**src/rtl/if_id_branch_ctrl_pkg.sv**
```systemverilog
// Shared constants for the decode-side branch/hazard controller: opcodes,
// condition codes, reset defaults and the B-offset helper.
package if_id_branch_ctrl_pkg;

  localparam logic [3:0] OP_LW  = 4'b1000;
  localparam logic [3:0] OP_B   = 4'b1100;
  localparam logic [3:0] OP_BR  = 4'b1101;
  localparam logic [3:0] OP_PCS = 4'b1110;
  localparam logic [3:0] OP_HLT = 4'b1111;

  localparam logic [2:0] CC_NE = 3'b000;
  localparam logic [2:0] CC_EQ = 3'b001;
  localparam logic [2:0] CC_GT = 3'b010;
  localparam logic [2:0] CC_LT = 3'b011;
  localparam logic [2:0] CC_GE = 3'b100;
  localparam logic [2:0] CC_LE = 3'b101;
  localparam logic [2:0] CC_OV = 3'b110;
  localparam logic [2:0] CC_AL = 3'b111;

  localparam logic [15:0] NOP_INSTR_DEF = 16'h0000;
  localparam int          PC_INC_DEF    = 4;
  localparam int          CNT_W_DEF     = 16;

  // Branch offsets are in half-words: sign-extend imm9 and scale by 2.
  function automatic logic [15:0] sext_imm9_x2(input logic [8:0] imm9);
    return {{6{imm9[8]}}, imm9, 1'b0};
  endfunction

endpackage

```
**src/rtl/if_id_branch_ctrl_if.sv**
```systemverilog
// Fetch <-> decode link. Fetch drives the PC/instruction pair every cycle;
// decode answers with the redirect and freeze controls.
interface if_id_branch_ctrl_if;
  // Handshake: the fetched pair is consumed on a rising edge whenever
  // stall_de=0 (stall_de acts as an inverted ready). branch_en=1 redirects
  // fetch to branch_pc and the pair offered in that same cycle is dropped.
  logic [15:0] curr_pc_f;
  logic [15:0] curr_instr;
  logic        branch_en;
  logic [15:0] branch_pc;
  logic        stall_de;

  modport master (
    output curr_pc_f, curr_instr,
    input  branch_en, branch_pc, stall_de
  );

  modport slave (
    input  curr_pc_f, curr_instr,
    output branch_en, branch_pc, stall_de
  );
endinterface

```
**src/rtl/if_id_branch_ctrl_branch_cond_eval.sv**
```systemverilog
// Combinational evaluation of a 3-bit branch condition code against Z/V/N.
module branch_cond_eval
  import if_id_branch_ctrl_pkg::*;
(
  input  logic [2:0] ccc,
  input  logic       flag_z,
  input  logic       flag_v,
  input  logic       flag_n,
  output logic       taken
);

  always_comb begin
    taken = 1'b0;
    case (ccc)
      CC_NE:   taken = !flag_z;
      CC_EQ:   taken = flag_z;
      CC_GT:   taken = !flag_z && !flag_n;
      CC_LT:   taken = flag_n;
      CC_GE:   taken = flag_z || !flag_n;
      CC_LE:   taken = flag_z || flag_n;
      CC_OV:   taken = flag_v;
      default: taken = 1'b1;
    endcase
  end

endmodule

```
**src/rtl/if_id_branch_ctrl.sv**
```systemverilog
// IF/ID pipeline register with decode-stage branch resolution, flag and
// load-use hazard stalls, sticky halt and saturating stall/flush counters.
module if_id_branch_ctrl
  import if_id_branch_ctrl_pkg::*;
#(
  parameter int          PC_INC    = PC_INC_DEF,
  parameter logic [15:0] NOP_INSTR = NOP_INSTR_DEF,
  parameter int          CNT_W     = CNT_W_DEF
) (
  input  logic              clk,
  input  logic              rst,
  if_id_branch_ctrl_if.slave fetch,
  input  logic              flag_z,
  input  logic              flag_v,
  input  logic              flag_n,
  input  logic              ex_sets_flags,
  input  logic              ex_is_load,
  input  logic [3:0]        ex_rd,
  input  logic [15:0]       rs_data,
  output logic [3:0]        rs_addr,
  output logic [15:0]       instr_d,
  output logic [15:0]       pc_d,
  output logic              valid_d,
  output logic              halt_d,
  output logic [CNT_W-1:0]  stall_cnt,
  output logic [CNT_W-1:0]  flush_cnt
);

  logic [3:0]  opcode;
  logic [2:0]  ccc;
  logic [8:0]  imm9;
  logic [3:0]  rs;
  logic [3:0]  rt;
  logic        is_b, is_br, is_branch;
  logic        reads_rs, reads_rt;
  logic        cond_true;
  logic        flag_haz, load_haz;
  logic        stall, take;
  logic [15:0] b_target;

  assign opcode  = instr_d[15:12];
  assign ccc     = instr_d[11:9];
  assign imm9    = instr_d[8:0];
  assign rs      = instr_d[7:4];
  assign rt      = instr_d[3:0];
  assign rs_addr = rs;

  assign is_b      = (opcode == OP_B);
  assign is_br     = (opcode == OP_BR);
  assign is_branch = is_b || is_br;
  assign reads_rs  = !(is_b || (opcode == OP_PCS) || (opcode == OP_HLT));
  assign reads_rt  = !opcode[3];

  branch_cond_eval u_cond (
    .ccc    (ccc),
    .flag_z (flag_z),
    .flag_v (flag_v),
    .flag_n (flag_n),
    .taken  (cond_true)
  );

  // Unconditional branches never wait on flags still being produced in EX.
  assign flag_haz = valid_d && is_branch && (ccc != CC_AL) && ex_sets_flags;
  assign load_haz = valid_d && ex_is_load &&
                    ((reads_rs && (rs == ex_rd)) || (reads_rt && (rt == ex_rd)));
  assign stall    = (flag_haz || load_haz || halt_d) && !rst;
  assign take     = valid_d && is_branch && cond_true && !stall && !rst;

  assign b_target = pc_d + 16'(PC_INC) + sext_imm9_x2(imm9);

  assign fetch.stall_de  = stall;
  assign fetch.branch_en = take;
  assign fetch.branch_pc = (take && is_br) ? rs_data : b_target;

  always_ff @(posedge clk) begin
    if (rst) begin
      instr_d   <= NOP_INSTR;
      pc_d      <= 16'h0000;
      valid_d   <= 1'b0;
      halt_d    <= 1'b0;
      stall_cnt <= '0;
      flush_cnt <= '0;
    end else begin
      if (!stall) begin
        // A taken branch squashes the wrong-path word fetch offers this cycle.
        instr_d <= take ? NOP_INSTR : fetch.curr_instr;
        valid_d <= !take;
        pc_d    <= fetch.curr_pc_f;
      end
      if (valid_d && (opcode == OP_HLT) && !stall)
        halt_d <= 1'b1;
      if (stall && !halt_d && (stall_cnt != '1))
        stall_cnt <= stall_cnt + 1'b1;
      if (take && (flush_cnt != '1))
        flush_cnt <= flush_cnt + 1'b1;
    end
  end

endmodule

```
**src/flat_wrapper.sv**
```systemverilog
// flat-port wrapper written by rule: the top's interface ports become plain ports
module if_id_branch_ctrl_flat import if_id_branch_ctrl_pkg::*;
#(
  parameter int          PC_INC    = PC_INC_DEF,
  parameter logic [15:0] NOP_INSTR = NOP_INSTR_DEF,
  parameter int          CNT_W     = CNT_W_DEF
)
  (clk, rst, flag_z, flag_v, flag_n, ex_sets_flags, ex_is_load, ex_rd, rs_data, rs_addr, instr_d, pc_d, valid_d, halt_d, stall_cnt, flush_cnt, fetch_curr_pc_f, fetch_curr_instr, fetch_branch_en, fetch_branch_pc, fetch_stall_de);
  if_id_branch_ctrl_if fetch_i ();
  input  logic clk;
  input  logic rst;
  input  logic flag_z;
  input  logic flag_v;
  input  logic flag_n;
  input  logic ex_sets_flags;
  input  logic ex_is_load;
  input  logic [3:0] ex_rd;
  input  logic [15:0] rs_data;
  output logic [3:0] rs_addr;
  output logic [15:0] instr_d;
  output logic [15:0] pc_d;
  output logic valid_d;
  output logic halt_d;
  output logic [CNT_W-1:0] stall_cnt;
  output logic [CNT_W-1:0] flush_cnt;
  input wire logic [$bits(fetch_i.curr_pc_f)-1:0] fetch_curr_pc_f;
  input wire logic [$bits(fetch_i.curr_instr)-1:0] fetch_curr_instr;
  output wire logic [$bits(fetch_i.branch_en)-1:0] fetch_branch_en;
  output wire logic [$bits(fetch_i.branch_pc)-1:0] fetch_branch_pc;
  output wire logic [$bits(fetch_i.stall_de)-1:0] fetch_stall_de;
  assign fetch_i.curr_pc_f = fetch_curr_pc_f;
  assign fetch_i.curr_instr = fetch_curr_instr;
  assign fetch_branch_en = fetch_i.branch_en;
  assign fetch_branch_pc = fetch_i.branch_pc;
  assign fetch_stall_de = fetch_i.stall_de;
  if_id_branch_ctrl #(.PC_INC(PC_INC), .NOP_INSTR(NOP_INSTR), .CNT_W(CNT_W)) u_core (.clk(clk), .rst(rst), .fetch(fetch_i), .flag_z(flag_z), .flag_v(flag_v), .flag_n(flag_n), .ex_sets_flags(ex_sets_flags), .ex_is_load(ex_is_load), .ex_rd(ex_rd), .rs_data(rs_data), .rs_addr(rs_addr), .instr_d(instr_d), .pc_d(pc_d), .valid_d(valid_d), .halt_d(halt_d), .stall_cnt(stall_cnt), .flush_cnt(flush_cnt));
endmodule
```
**config.mk**
```make
export PLATFORM = ihp-sg13g2
export DESIGN_NAME = if_id_branch_ctrl_flat
export DESIGN_NICKNAME = d
export VERILOG_FILES = /design/src/rtl/if_id_branch_ctrl_pkg.sv /design/src/rtl/if_id_branch_ctrl_if.sv /design/src/rtl/if_id_branch_ctrl_branch_cond_eval.sv /design/src/rtl/if_id_branch_ctrl.sv /design/src/flat_wrapper.sv
export SDC_FILE = /design/constraint.sdc
export NUM_CORES = 1
export LEC_CHECK = 0
export BUFFER_PORTS_ARGS = -buffer_cell sg13g2_buf_2
export CORE_ASPECT_RATIO = 1.4
export CORE_MARGIN = 17
export CORE_UTILIZATION = 45
export CTS_CLUSTER_DIAMETER = 150
export CTS_CLUSTER_SIZE = 5
export DETAILED_ROUTE_END_ITERATION = 10
export PLACE_DENSITY = 0.81
export SYNTH_ARGS = -nofsm -noshare
export SYNTH_HDL_FRONTEND = slang
export SYNTH_HIERARCHICAL = 1
export SYNTH_SLANG_ARGS = --single-unit
```
**constraint.sdc**
```tcl
create_clock -name clk -period 2.1 [get_ports clk]
set_input_delay 0.42 -clock clk [delete_from_list [all_inputs] [get_ports clk]]
set_output_delay 0.42 -clock clk [all_outputs]
set_load 0.1 [all_outputs]
```
Word level (Yosys, flattened, before mapping) --
Cells that the tools add are included. Widths: inputs -> output; s select.
Word-level totals: flip-flop bits (word level) 66, word-level logic and storage cells 63
Operators by class: reductions and logical operators 35, equality and inequality tests 15, $add $sub $neg 4, mux-type cells 3
Operator list (number):
- $add 16x1->16 const B | 2
- $mux 16 | 2
- $ne 16x16->1 const B | 2
- $logic_and 1x1->1 | 18
- $add 16x16->16 | 1
- $add 16x3->16 const B | 1
- $eq 4x4->1 const B | 4
- $eq 3x3->1 const B | 3
- $eq 4x4->1 | 2
- $logic_not 1->1 | 8
- $logic_or 1x1->1 | 8
- $pmux 1 s7 | 1
- $eq 3x2->1 const B | 2
- $eq 3x1->1 const B | 1
- $logic_not 3->1 | 1
- $ne 3x3->1 const B | 1

Depth between registers and ports, before layout --
Gate-level depths: netlist (run 1).
depth after elaboration 15, mapped depth 13, gate-level depth less buffers 9

By module --
Netlist (run 1), hierarchy kept.
By module, submodules not included:
- if_id_branch_ctrl | area an instance 8104.7 µm², sequential area each 3233.3 µm², cells an instance 559, times used 1
- branch_cond_eval | area an instance 114.3 µm², sequential area each 0.0 µm², cells an instance 12, times used 1

Worst setup path before layout (run 1) --
No wires, ideal clock.
path type reg-to-output, from register u_core.pc_d[3], to output fetch_branch_pc[13], required time 1680 ps, cell stages (with the launch flop) 12, arrival 2575 ps, setup slack -895 ps, buffers on the path 2, cells stage by stage dfrbpq_1 buf_8 xnor2_1 a221oi_1 or3_2 a22oi_1 o21ai_1 a221oi_1 buf_4 o21ai_1 xnor2_1 o21ai_1
On the way: longest elaborated chain between the ends 3
Ends and longest elaborated chain:
- start: declaration | RTL line if_id_branch_ctrl.sv:22 | output logic [15:0] pc_d,
- start signal: assignment | RTL line if_id_branch_ctrl.sv:88 | pc_d <= fetch.curr_pc_f;
- $add 16x3->16 | RTL line if_id_branch_ctrl.sv:69 | assign b_target = pc_d + 16'(PC_INC) + sext_imm9_x2(imm9);
- $add 16x16->16 | RTL line if_id_branch_ctrl.sv:69
- $mux 16 | RTL line if_id_branch_ctrl.sv:73 | assign fetch.branch_pc = (take && is_br) ? rs_data : b_target;
- end: declaration | RTL line flat_wrapper.sv:29 | output wire logic [$bits(fetch_i.branch_pc)-1:0] fetch_branch_pc;
Every way passes these cells.

Worst setup path after layout (run 1) --
from register u_core.instr_d[6], to output fetch_branch_pc[13]
On the way: longest elaborated chain between the ends 12, elaborated cells on any way between the ends 13, classes of those cells add/sub (1); eq/ne (1); mux (1); reduce/logical (10)
Ends and longest elaborated chain:
- start: declaration | RTL line if_id_branch_ctrl.sv:21 | output logic [15:0] instr_d,
- start signal: assignment | RTL line if_id_branch_ctrl.sv:86 | instr_d <= take ? NOP_INSTR : fetch.curr_instr;
- $eq 4x4->1 | RTL line if_id_branch_ctrl.sv:65 | ((reads_rs && (rs == ex_rd)) || (reads_rt && (rt == ex_rd)));
- $logic_and 1x1->1 | RTL line if_id_branch_ctrl.sv:65
- $logic_or 1x1->1 | RTL line if_id_branch_ctrl.sv:65
- $logic_and 1x1->1 | RTL line if_id_branch_ctrl.sv:64 | assign load_haz = valid_d && ex_is_load &&
- $logic_or 1x1->1 (2 in a row) | RTL line if_id_branch_ctrl.sv:66 | assign stall = (flag_haz || load_haz || halt_d) && !rst;
- $logic_and 1x1->1 | RTL line if_id_branch_ctrl.sv:66
- $logic_not 1->1 | RTL line if_id_branch_ctrl.sv:67 | assign take = valid_d && is_branch && cond_true && !stall && !rst;
- $logic_and 1x1->1 (2 in a row) | RTL line if_id_branch_ctrl.sv:67
- $logic_and 1x1->1 | RTL line if_id_branch_ctrl.sv:73
- $mux 16 * | RTL line if_id_branch_ctrl.sv:73
Every way passes the cells marked *; elsewhere a longest branch is shown, timed or not.

==> run summary, run 1 <==
H-tree depth = 4
Placed inst area = 0.01084 mm^2
Critical path arrival = 2180 ps
Share of layout cells above drive strength 1 = 0.2982
Worst Path Required = 1680 ps
Design area = 0.01229 mm^2
Warnings from Yosys = 5
CTS tree = built
Top cell type by total area after synthesis = dfrbpq_1
Setup slack after layout = -504.1 ps
Well tap count = 0
Final wirelength = 24030 um
Worst-Skew Late Latency = 300 ps
DR WL Metal4 = 2401 um
Critical Path Slowest Stage Cell = dfrbpq_2
Metal3 WL = 8812 um
Die ar. = 0.02874 mm^2
Max-fanout violation count = 1
Row count = 41
Worst-case reg-to-reg path depth = 12
RR Endpoint = u_core/stall_cnt[10]
PnR Total Power = 4.382 mW
Final nets = 929
Worst stage delay on the critical path = 230 ps
Post-Syn Area = 0.008219 mm^2
Reg2Reg Setup Slack = 120 ps
Core footprint = 0.01763 mm^2
Final setup fails = 16
Crit path time final = 2604 ps
DP Worst Slack = -136.5 ps
Area growth syn-to-layout = 49.51%
Hold endpoint = u_core/pc_d[4]
Final period util = 1.240
Clk_skew = 11.85 ps
Static Leak = 447.3 nW
VDD IR max = 10.25 mV
Initial drt markers = 478
Worst R2R Start = u_core/instr_d[6]
CP Cell Sequence = buf_8 -> xnor2_1 -> buf_1 -> nor2_2 -> nand2b_1 -> nand4_1 -> buf_1 -> and3_1 -> nand4_1 -> buf_2 -> o21ai_1 -> xnor2_1 -> o21ai_1 -> buf_16
Num CTS Buffers = 17
Hold buffers post-CTS = 0
Antenna Cells = 0
Io pins = 147
Number of global-route vias before repair = 5017
Metal2 WL = 12800 um
All-Layer GR Usage = 0.1123
DR vias/cell = 6.040
Top cell type's share of synthesized area = 0.3934
Die Width = 148.2 um
Worst slew margin = 0.8773
Outcome = complete, but fails checks
Synth Flop Type = dfrbpq_1
Initial antenna violation count = 0
Failing checks = max-fanout violations, negative setup slack
Startpoint types = register
Largest net degree at the start of global routing = 17
Worst hold stages = 3
Pwr/cell area = 356.6 mW/mm^2
Worst slew pin tran = 307.7 ps
GPL Wtd Cong = 0.5590
Crit path capture type = primary output
DPL Wire Length = 17860 um
Final Slew Violations = 0
Mapped Cells = 571
DRC Markers = 0
CP max FO = 4
Flops & latches, synth = 66
Wire per inst = 27.25 um
DRT Pass-1 Iters = 4
Hold Startpoint = fetch_curr_pc_f[4]
Sink Count = 66
Final hold vios = 0
Clk buf depth = 2
Die Height = 193.9 um
IO buf count = 146
CTS root buf = buf_8
GRT overflow = 0
Hold WC Path Type = input port to register
Max cap viols = 0
Via count = 5327
RSZ-0062 raised after global routing = yes
Fin Setup TNS = -4627 ps
Mean Syn Cell Area = 14.39 um^2
Post-synthesis cell type count = 36
Synth area leaders = dfrbpq_1 39%, nand2_1 7.3%, a21oi_1 5.7%, nor2_1 5.4%, xnor2_1 5.1%
First-pass GRT wire length = 35680 um
Clock transition at the registers of the reported paths = 30 ps
DRT antenna net count = 0
FMAX = 384.0 MHz
Kind of critical path = register to primary output
Seq/Total Area, Yosys = 0.3934
Starting density of the core = 0.4662
[layout make-up]
| cell class | instances | area [um^2] |
|---|---|---|
| Fill cell | 793 | 5342 |
| Multi-Input combinational cell | 439 | 4474 |
| Sequential cell | 66 | 3271 |
| Timing Repair Buffer | 265 | 3157 |
| Clock buffer | 17 | 749.3 |
| Tie cell | 66 | 479.0 |
| Inverter | 15 | 81.65 |
| Clock inverter | 14 | 76.20 |
[metrics by stage]
step	utilization	hold slack, ps	cells
floorplan	-	444.2	636
global route	0.6970	272.0	882
finish	0.6970	302.7	882
detailed placement	0.6147	306.5	811
global placement	0.6147	299.8	811
CTS	0.6891	286.7	884
[cell usage after synthesis, types with 3 or more instances]
cell	number
a21o_1	3
a21oi_1	52
a221oi_1	9
a22oi_1	5
and2_1	11
and3_1	5
and4_1	8
buf_1	31
buf_4	9
buf_8	8
dfrbpq_1	66
inv_1	15
mux2_1	9
nand2_1	83
nand2b_1	10
nand3_1	34
nand4_1	14
nor2_1	61
nor2b_1	14
nor3_1	14
nor4_1	6
o21ai_1	27
or2_1	5
xnor2_1	29
xor2_1	25
[metal layers]
| metal | track usage | part of all wire |
|---|---|---|
| Metal5 | 0 | 0.00075 |
| Metal3 | 0.1418 | 0.37 |
| Metal4 | 0.01445 | 0.10 |
| Metal2 | 0.3159 | 0.53 |
[placed cells by master, fill, tap and decap left out, types with 14 or more instances in the layout]
master	n
buf_1	78
nand2_1	78
tiehi	66
buf_16	35
nor2_1	56
xnor2_1	29
nor2b_1	14
inv_1	29
a21oi_1	44
buf_8	14
dfrbpq_2	21
o21ai_1	27
xor2_1	25
buf_2	152
dfrbpq_1	45
nand4_1	14
nand3_1	34
[registers in the layout, indices dropped and copies added (netlist names)]
name / count
u_core/valid_d: 1
u_core/halt_d: 1
u_core/stall_cnt: 16
u_core/pc_d: 16
u_core/flush_cnt: 16
u_core/instr_d: 16
[power breakdown]
part | switching (mW) | total [mW] | internal (mW)
registers | 0.0398 | 1.79 | 1.75
logic | 0.579 | 0.950 | 0.371
clock network | 0.479 | 1.64 | 1.16
[worst max path at each step]
| stage | start | to | slack [ps] |
|---|---|---|---|
| 2_1_floorplan | u_core/instr_d[2] | fetch_branch_pc[13] | -710 |
| 3_3_place_gp | ex_rd[0] | fetch_branch_pc[11] | -200 |
| 3_5_place_dp | ex_rd[0] | fetch_branch_pc[11] | -140 |
| 4_1_cts | u_core/instr_d[2] | fetch_branch_pc[9] | -330 |
| 5_1_grt | u_core/instr_d[6] | fetch_branch_pc[11] | -640 |
| 6_report | u_core/instr_d[6] | fetch_branch_pc[13] | -500 |
[kinds of logic after synthesis]
logic type | synth area share
AOI/OAI and AO/OA | 0.1143
xor gates and xnor gates | 0.09537
buffers and inverters | 0.07837
DFF | 0.3934
muxes | 0.01987
other | 0.0008830
and+or+nand+nor | 0.2978
[critical path: cells and delay by family (launching register included)]
family | cells | cell delay [ps]
AOI/OAI and AO/OA | 2 | 270
xor gates and xnor gates | 2 | 260
buffers and inverters | 5 | 610
DFF | 1 | 230
and+or+nand+nor | 5 | 540
[timing repair]
| item | CTS | global route |
|---|---|---|
| endpoints found under the setup margin | 17 | 68 |
| setup buffers | 42 | 13 |
| cloned | 0 | 0 |
| pin swaps | 39 | 33 |
| gates resized for setup | 38 | 32 |
| endpoints found under the hold margin | 0 | 0 |
No activity file was read; power rests on OpenSTA's default activity.
==> run 2, diff against run 1 <==
Settings changed: CORE_UTILIZATION 45 to 40, PLACE_DENSITY 0.81 to 0.75.
==> run summary, run 2 (synthesis gave the netlist of run 1 again) <==
CP max FO = 3 (was 4)
Core footprint = 0.02004 mm^2 (was 0.01763 mm^2)
Final period util = 1.189 (was 1.240)
Antenna Cells = 0 (unchanged)
Die Width = 155.2 um (was 148.2 um)
Row count = 44 (was 41)
Final nets = 930 (was 929)
DP Cell Count = 821 (was 811)
IO buf count = 146 (unchanged)
Worst Path Required = 1680 ps (about the same)
Critical Path Stages = 13 (was 14)
GPL Wtd Cong = 0.5432 (was 0.5590)
Final Slew Violations = 0 (unchanged)
DPL Wire Length = 16680 um (was 17860 um)
Crit path max-delay family = compound AO/OA/AOI/OAI gates (was buffers and inverters)
DRT antenna net count = 0 (unchanged)
Clk_skew = 3.544 ps (was 11.85 ps)
Worst-Skew Late Latency = 290 ps (was 300 ps)
DP Worst Slack = -165.7 ps (was -136.5 ps)
Pwr/cell area = 355.5 mW/mm^2 (was 356.6 mW/mm^2)
DR vias/cell = 5.505 (was 6.040)
Startpoint types = register (unchanged)
Io pins = 147 (unchanged)
DRT Pass-1 Iters = 5 (was 4)
Fin Setup TNS = -3385 ps (was -4627 ps)
Final hold vios = 0 (unchanged)
Clock transition at the registers of the reported paths = 30 ps (about the same)
CP bufs+invs = 4 (was 5)
CP Cell Sequence = xnor2_1 -> buf_1 -> a21o_1 -> nand4_1 -> a22oi_1 -> buf_2 -> nand3b_1 -> nand4_1 -> buf_4 -> o21ai_1 -> xnor2_1 -> o21ai_1 -> buf_16 (was buf_8 -> xnor2_1 -> buf_1 -> nor2_2 -> nand2b_1 -> nand4_1 -> buf_1 -> and3_1 -> nand4_1 -> buf_2 -> o21ai_1 -> xnor2_1 -> o21ai_1 -> buf_16)
Failing checks = max-fanout violations, negative setup slack (unchanged)
Worst slew pin tran = 312.4 ps (was 307.7 ps)
Hold WC Path Type = input port to register (unchanged)
Crit path time final = 2496 ps (was 2604 ps)
RSZ-0062 raised after global routing = yes (unchanged)
Clk buf depth = 2 (unchanged)
Initial antenna violation count = 0 (unchanged)
Num CTS Buffers = 17 (unchanged)
Max-fanout violation count = 1 (unchanged)
Fillers = 1075 (was 793)
Non-filler cells, final = 883 (was 882)
Worst slew margin = 0.8754 (was 0.8773)
Critical Path Slowest Stage Cell = o21ai_1 (was dfrbpq_2)
CTS tree = built (unchanged)
Worst hold stages = 3 (unchanged)
Starting density of the core = 0.4102 (was 0.4662)
Via count = 4861 (was 5327)
Static Leak = 587.9 nW (was 447.3 nW)
VDD IR max = 8.940 mV (was 10.25 mV)
Number of global-route vias before repair = 4688 (was 5017)
Initial drt markers = 262 (was 478)
Area growth syn-to-layout = 48.65% (was 49.51%)
All-Layer GR Usage = 0.09051 (was 0.1123)
Die ar. = 0.03159 mm^2 (was 0.02874 mm^2)
Final setup fails = 16 (unchanged)
First-pass GRT wire length = 32330 um (was 35680 um)
Die Height = 203.6 um (was 193.9 um)
Final wirelength = 21200 um (was 24030 um)
Wire per inst = 24.00 um (was 27.25 um)
Share of layout cells above drive strength 1 = 0.2922 (was 0.2982)
GRT overflow = 0 (unchanged)
Worst stage delay on the critical path = 210 ps (was 230 ps)
Most common cell after layout, fill and taps aside = buf_2 (unchanged)
Setup slack after layout = -396.0 ps (was -504.1 ps)
DRC Markers = 0 (unchanged)
Most frequent cells in the layout = 152 x buf_2, 84 x buf_1, 74 x nand2_1, 66 x tiehi, 56 x nor2_1 (was 152 x buf_2, 78 x buf_1, 78 x nand2_1, 66 x tiehi, 56 x nor2_1)
Crit path capture type = primary output (unchanged)
CTS root buf = buf_8 (unchanged)
Max cap viols = 0 (unchanged)
FMAX = 400.6 MHz (was 384.0 MHz)
Worst-case reg-to-reg path depth = 14 (was 12)
H-tree depth = 4 (unchanged)
Sink Count = 66 (unchanged)
Critical path arrival = 2080 ps (was 2180 ps)
Well tap count = 0 (unchanged)
Outcome = complete, but fails checks (unchanged)
Largest net degree at the start of global routing = 17 (unchanged)
Kind of critical path = register to primary output (unchanged)
-- run 2: cell types whose count changed in the layout (fill, tap and decap cells not counted), sizes merged --
cell and delta:
buf +1
-- run 2: worst paths after layout --
kind,endpoint,slack [ps],from
worst max-delay path,fetch_branch_pc[13],-400,u_core/instr_d[2]
worst min-delay path,u_core/pc_d[1],300,fetch_curr_pc_f[1]
worst max register to register,u_core/stall_cnt[10],190,u_core/instr_d[6]
worst min register to register,u_core/stall_cnt[15],320,u_core/stall_cnt[15]
-- run 2: final cells by class --
cell class / instances / area [um^2] / area share
multi-input cells: 439 / 4469 / 0.3658
clock inverters: 14 / 76.20 / 0.006237
repair buffers: 266 / 3092 / 0.2530
clock buffers: 17 / 749.3 / 0.06133
flip-flops and latches: 66 / 3271 / 0.2677
inverters: 15 / 81.65 / 0.006682
tie cells: 66 / 479.0 / 0.03920
-- run 2: routing by layer --
layer | GRT usage | vias to the layer above | routed length [um]
Metal4 | 0.004515 | 0 | 1200
Metal1 | - | 2524 | -
Metal5 | 0 | - | 0
Metal3 | 0.1236 | 185 | 8016
Metal2 | 0.2473 | 2152 | 11980
-- run 2: worst min-delay path: stages --
cell and delay, ps:
buf_2 60, nand2_1 30, a21oi_1 50
-- run 2: timing repair --
item / in CTS / in global routing
pin swaps: 26 / 19
hold buffers: 0 / 0
endpoints found under the setup margin: 17 / 31
gates cloned: 0 / 0
gates resized for setup: 35 / 29
setup buffers: 27 / 13
-- run 2: report_power, final --
| group | internal, mW | switching [mW] |
|---|---|---|
| Combinational | 0.361 | 0.552 |
| Clock | 1.16 | 0.478 |
| Sequential | 1.75 | 0.0394 |
-- run 2: metrics by stage --
step                      instance area, um^2  hold WS (ps)  total power, mW  utilization
after detailed placement                10880         311.1            2.682       0.5430
after global placement                  10880         307.5            2.676       0.5430
after CTS                               12100         277.2            4.357       0.6038
after floorplan                          8829         444.2            2.348            -
after global routing                    12220         282.1            4.478       0.6097
final                                   12220         300.4            4.343       0.6097
==> run 3, diff against run 2 <==
Settings changed: CORE_UTILIZATION 40 to 54, PLACE_DENSITY 0.75 to 0.94.
==> run summary, run 3 (synthesis gave the netlist of run 1 again) <==
DRT Pass-1 Iters = 5 (unchanged)
Area growth syn-to-layout = 49.69% (was 48.65%)
CTS tree = built (unchanged)
Clock transition at the registers of the reported paths = 30 ps (about the same)
CTS root buf = buf_8 (unchanged)
Failing checks = max-fanout violations, negative setup slack (unchanged)
Hold WC Path Type = input port to register (unchanged)
Critical Path Slowest Stage Cell = o21ai_1 (unchanged)
H-tree depth = 4 (unchanged)
Io pins = 147 (unchanged)
Final Slew Violations = 0 (unchanged)
Worst slew margin = 0.8718 (was 0.8754)
CP Cell Sequence = xnor2_1 -> a221oi_1 -> buf_1 -> nor3_1 -> o21ai_1 -> a221oi_1 -> nand4_1 -> buf_2 -> o21ai_1 -> xnor2_1 -> o21ai_1 -> buf_16 (was xnor2_1 -> buf_1 -> a21o_1 -> nand4_1 -> a22oi_1 -> buf_2 -> nand3b_1 -> nand4_1 -> buf_4 -> o21ai_1 -> xnor2_1 -> o21ai_1 -> buf_16)
PnR Total Power = 4.424 mW (was 4.343 mW)
Worst-Skew Late Latency = 300 ps (was 290 ps)
FMAX = 376.6 MHz (was 400.6 MHz)
Pwr/cell area = 359.6 mW/mm^2 (was 355.5 mW/mm^2)
GRT overflow = 0 (unchanged)
DR WL Metal4 = 4431 um (was 1200 um)
CP max FO = 3 (unchanged)
Hold_ws = 299.6 ps (was 300.4 ps)
Largest net degree at the start of global routing = 17 (unchanged)
GPL Wtd Cong = 0.5220 (was 0.5432)
Initial drt markers = 653 (was 262)
Final period util = 1.265 (was 1.189)
Most common cell after layout, fill and taps aside = buf_2 (unchanged)
Placed inst area = 0.01083 mm^2 (was 0.01088 mm^2)
Clk_skew = 6.445 ps (was 3.544 ps)
Core footprint = 0.01489 mm^2 (was 0.02004 mm^2)
Max cap viols = 0 (unchanged)
Final hold vios = 0 (unchanged)
Well tap count = 0 (unchanged)
Initial antenna violation count = 0 (unchanged)
DPL Wire Length = 17710 um (was 16680 um)
Die Height = 180.0 um (was 203.6 um)
Metal3 WL = 9213 um (was 8016 um)
Crit path max-delay family = compound AO/OA/AOI/OAI gates (unchanged)
Worst stage delay on the critical path = 220 ps (was 210 ps)
Fin Setup TNS = -5666 ps (was -3385 ps)
DRT antenna net count = 0 (unchanged)
Final setup fails = 17 (was 16)
DRC Markers = 0 (unchanged)
Hold Startpoint = fetch_curr_pc_f[13] (was fetch_curr_pc_f[1])
Most frequent cells in the layout = 142 x buf_2, 81 x buf_1, 73 x nand2_1, 66 x tiehi, 54 x nor2_1 (was 152 x buf_2, 84 x buf_1, 74 x nand2_1, 66 x tiehi, 56 x nor2_1)
Setup slack after layout = -555.5 ps (was -396.0 ps)
Starting density of the core = 0.5519 (was 0.4102)
Wire per inst = 30.58 um (was 24.00 um)
Critical Path Source = u_core/pc_d[3] (was u_core/instr_d[2])
Design area = 0.01230 mm^2 (was 0.01222 mm^2)
RSZ-0062 raised after global routing = yes (unchanged)
Static Leak = 288.8 nW (was 587.9 nW)
Max-fanout violation count = 1 (unchanged)
Die ar. = 0.02489 mm^2 (was 0.03159 mm^2)
Num CTS Buffers = 17 (unchanged)
Outcome = complete, but fails checks (unchanged)
Startpoint types = register (unchanged)
Sink Count = 66 (unchanged)
Clk buf depth = 2 (unchanged)
First-pass GRT wire length = 37870 um (was 32330 um)
Metal2 WL = 13140 um (was 11980 um)
Hold buffers post-CTS = 0 (unchanged)
Number of global-route vias before repair = 5225 (was 4688)
CP bufs+invs = 3 (was 4)
Worst R2R Start = u_core/instr_d[4] (was u_core/instr_d[6])
All-Layer GR Usage = 0.1388 (was 0.09051)
Crit path capture type = primary output (unchanged)
Final nets = 924 (was 930)
Final wirelength = 26820 um (was 21200 um)
Row count = 38 (was 44)
Antenna Cells = 0 (unchanged)
Worst Path Required = 1680 ps (about the same)
Via count = 5706 (was 4861)
DR vias/cell = 6.506 (was 5.505)
IO buf count = 146 (unchanged)
Reg2Reg Setup Slack = 70 ps (was 190 ps)
Kind of critical path = register to primary output (unchanged)
Crit path time final = 2655 ps (was 2496 ps)
Critical path arrival = 2240 ps (was 2080 ps)
Most used cell, CP = o21ai_1
Die Width = 138.3 um (was 155.2 um)
Worst slew pin tran = 321.4 ps (was 312.4 ps)
VDD IR max = 6.021 mV (was 8.940 mV)
Share of layout cells above drive strength 1 = 0.2965 (was 0.2922)
[run 3: cell types whose count changed in the layout (fill, tap and decap cells not counted), sizes merged]
cell	previous run	this run
buf	283	277
[run 3: worst register-to-register path, stage by stage (launching register included)]
cell and delay [ps]:
dfrbpq_2 230, buf_8 100, xor2_1 140, a21oi_2 60
a22oi_1 170, o21ai_1 160, buf_2 130, buf_1 70
buf_1 70, nor4_2 190, buf_1 220, nand4_1 170
xor2_1 130, nor2_1 60
[run 3: area by class of cell]
| class | instances | area, um^2 |
|---|---|---|
| inverters | 15 | 81.65 |
| tie cells | 66 | 479.0 |
| clock buffers | 17 | 749.3 |
| repair buffers | 260 | 3148 |
| clock inverters | 14 | 76.20 |
| fillers | 528 | 2589 |
| multi-input cells | 439 | 4498 |
| flip-flops and latches | 66 | 3271 |
[run 3: metal layers]
metal	up-vias	global-route usage	share of wire
Metal4	24	0.04022	0.17
Metal2	2600	0.3944	0.49
Metal3	564	0.1620	0.34
Metal5	-	0	0.0013
Metal1	2518	-	-
[run 3: path summary, 6_finish.rpt]
path,endpoint,cells past startpoint
setup / recovery,fetch_branch_pc[13],12
hold / removal,u_core/pc_d[13],3
setup reg to reg,u_core/flush_cnt[3],13
hold reg to reg,u_core/instr_d[14],2
[run 3: per-stage QoR]
step | util | setup WS [ps] | instances
2_1_floorplan | - | -711.7 | 636
3_3_place_gp | 0.7270 | -84.39 | 812
3_5_place_dp | 0.7270 | -175.6 | 812
4_1_cts | 0.8113 | -352.8 | 873
5_1_grt | 0.8261 | -662.0 | 877
6_report | 0.8261 | -555.5 | 877
[run 3: power breakdown]
| part | internal, mW | switching [mW] |
|---|---|---|
| registers | 1.75 | 0.0475 |
| logic | 0.367 | 0.590 |
| clock network | 1.16 | 0.506 |
| total | 3.28 | 1.14 |
[run 3: repair_timing]
item / 4_1_cts / 5_1_grt
gates resized for setup: 43 / 28
pin swaps: 28 / 30
setup endpoints to repair: 18 / 39
gates cloned: 0 / 0
setup buffers: 32 / 13
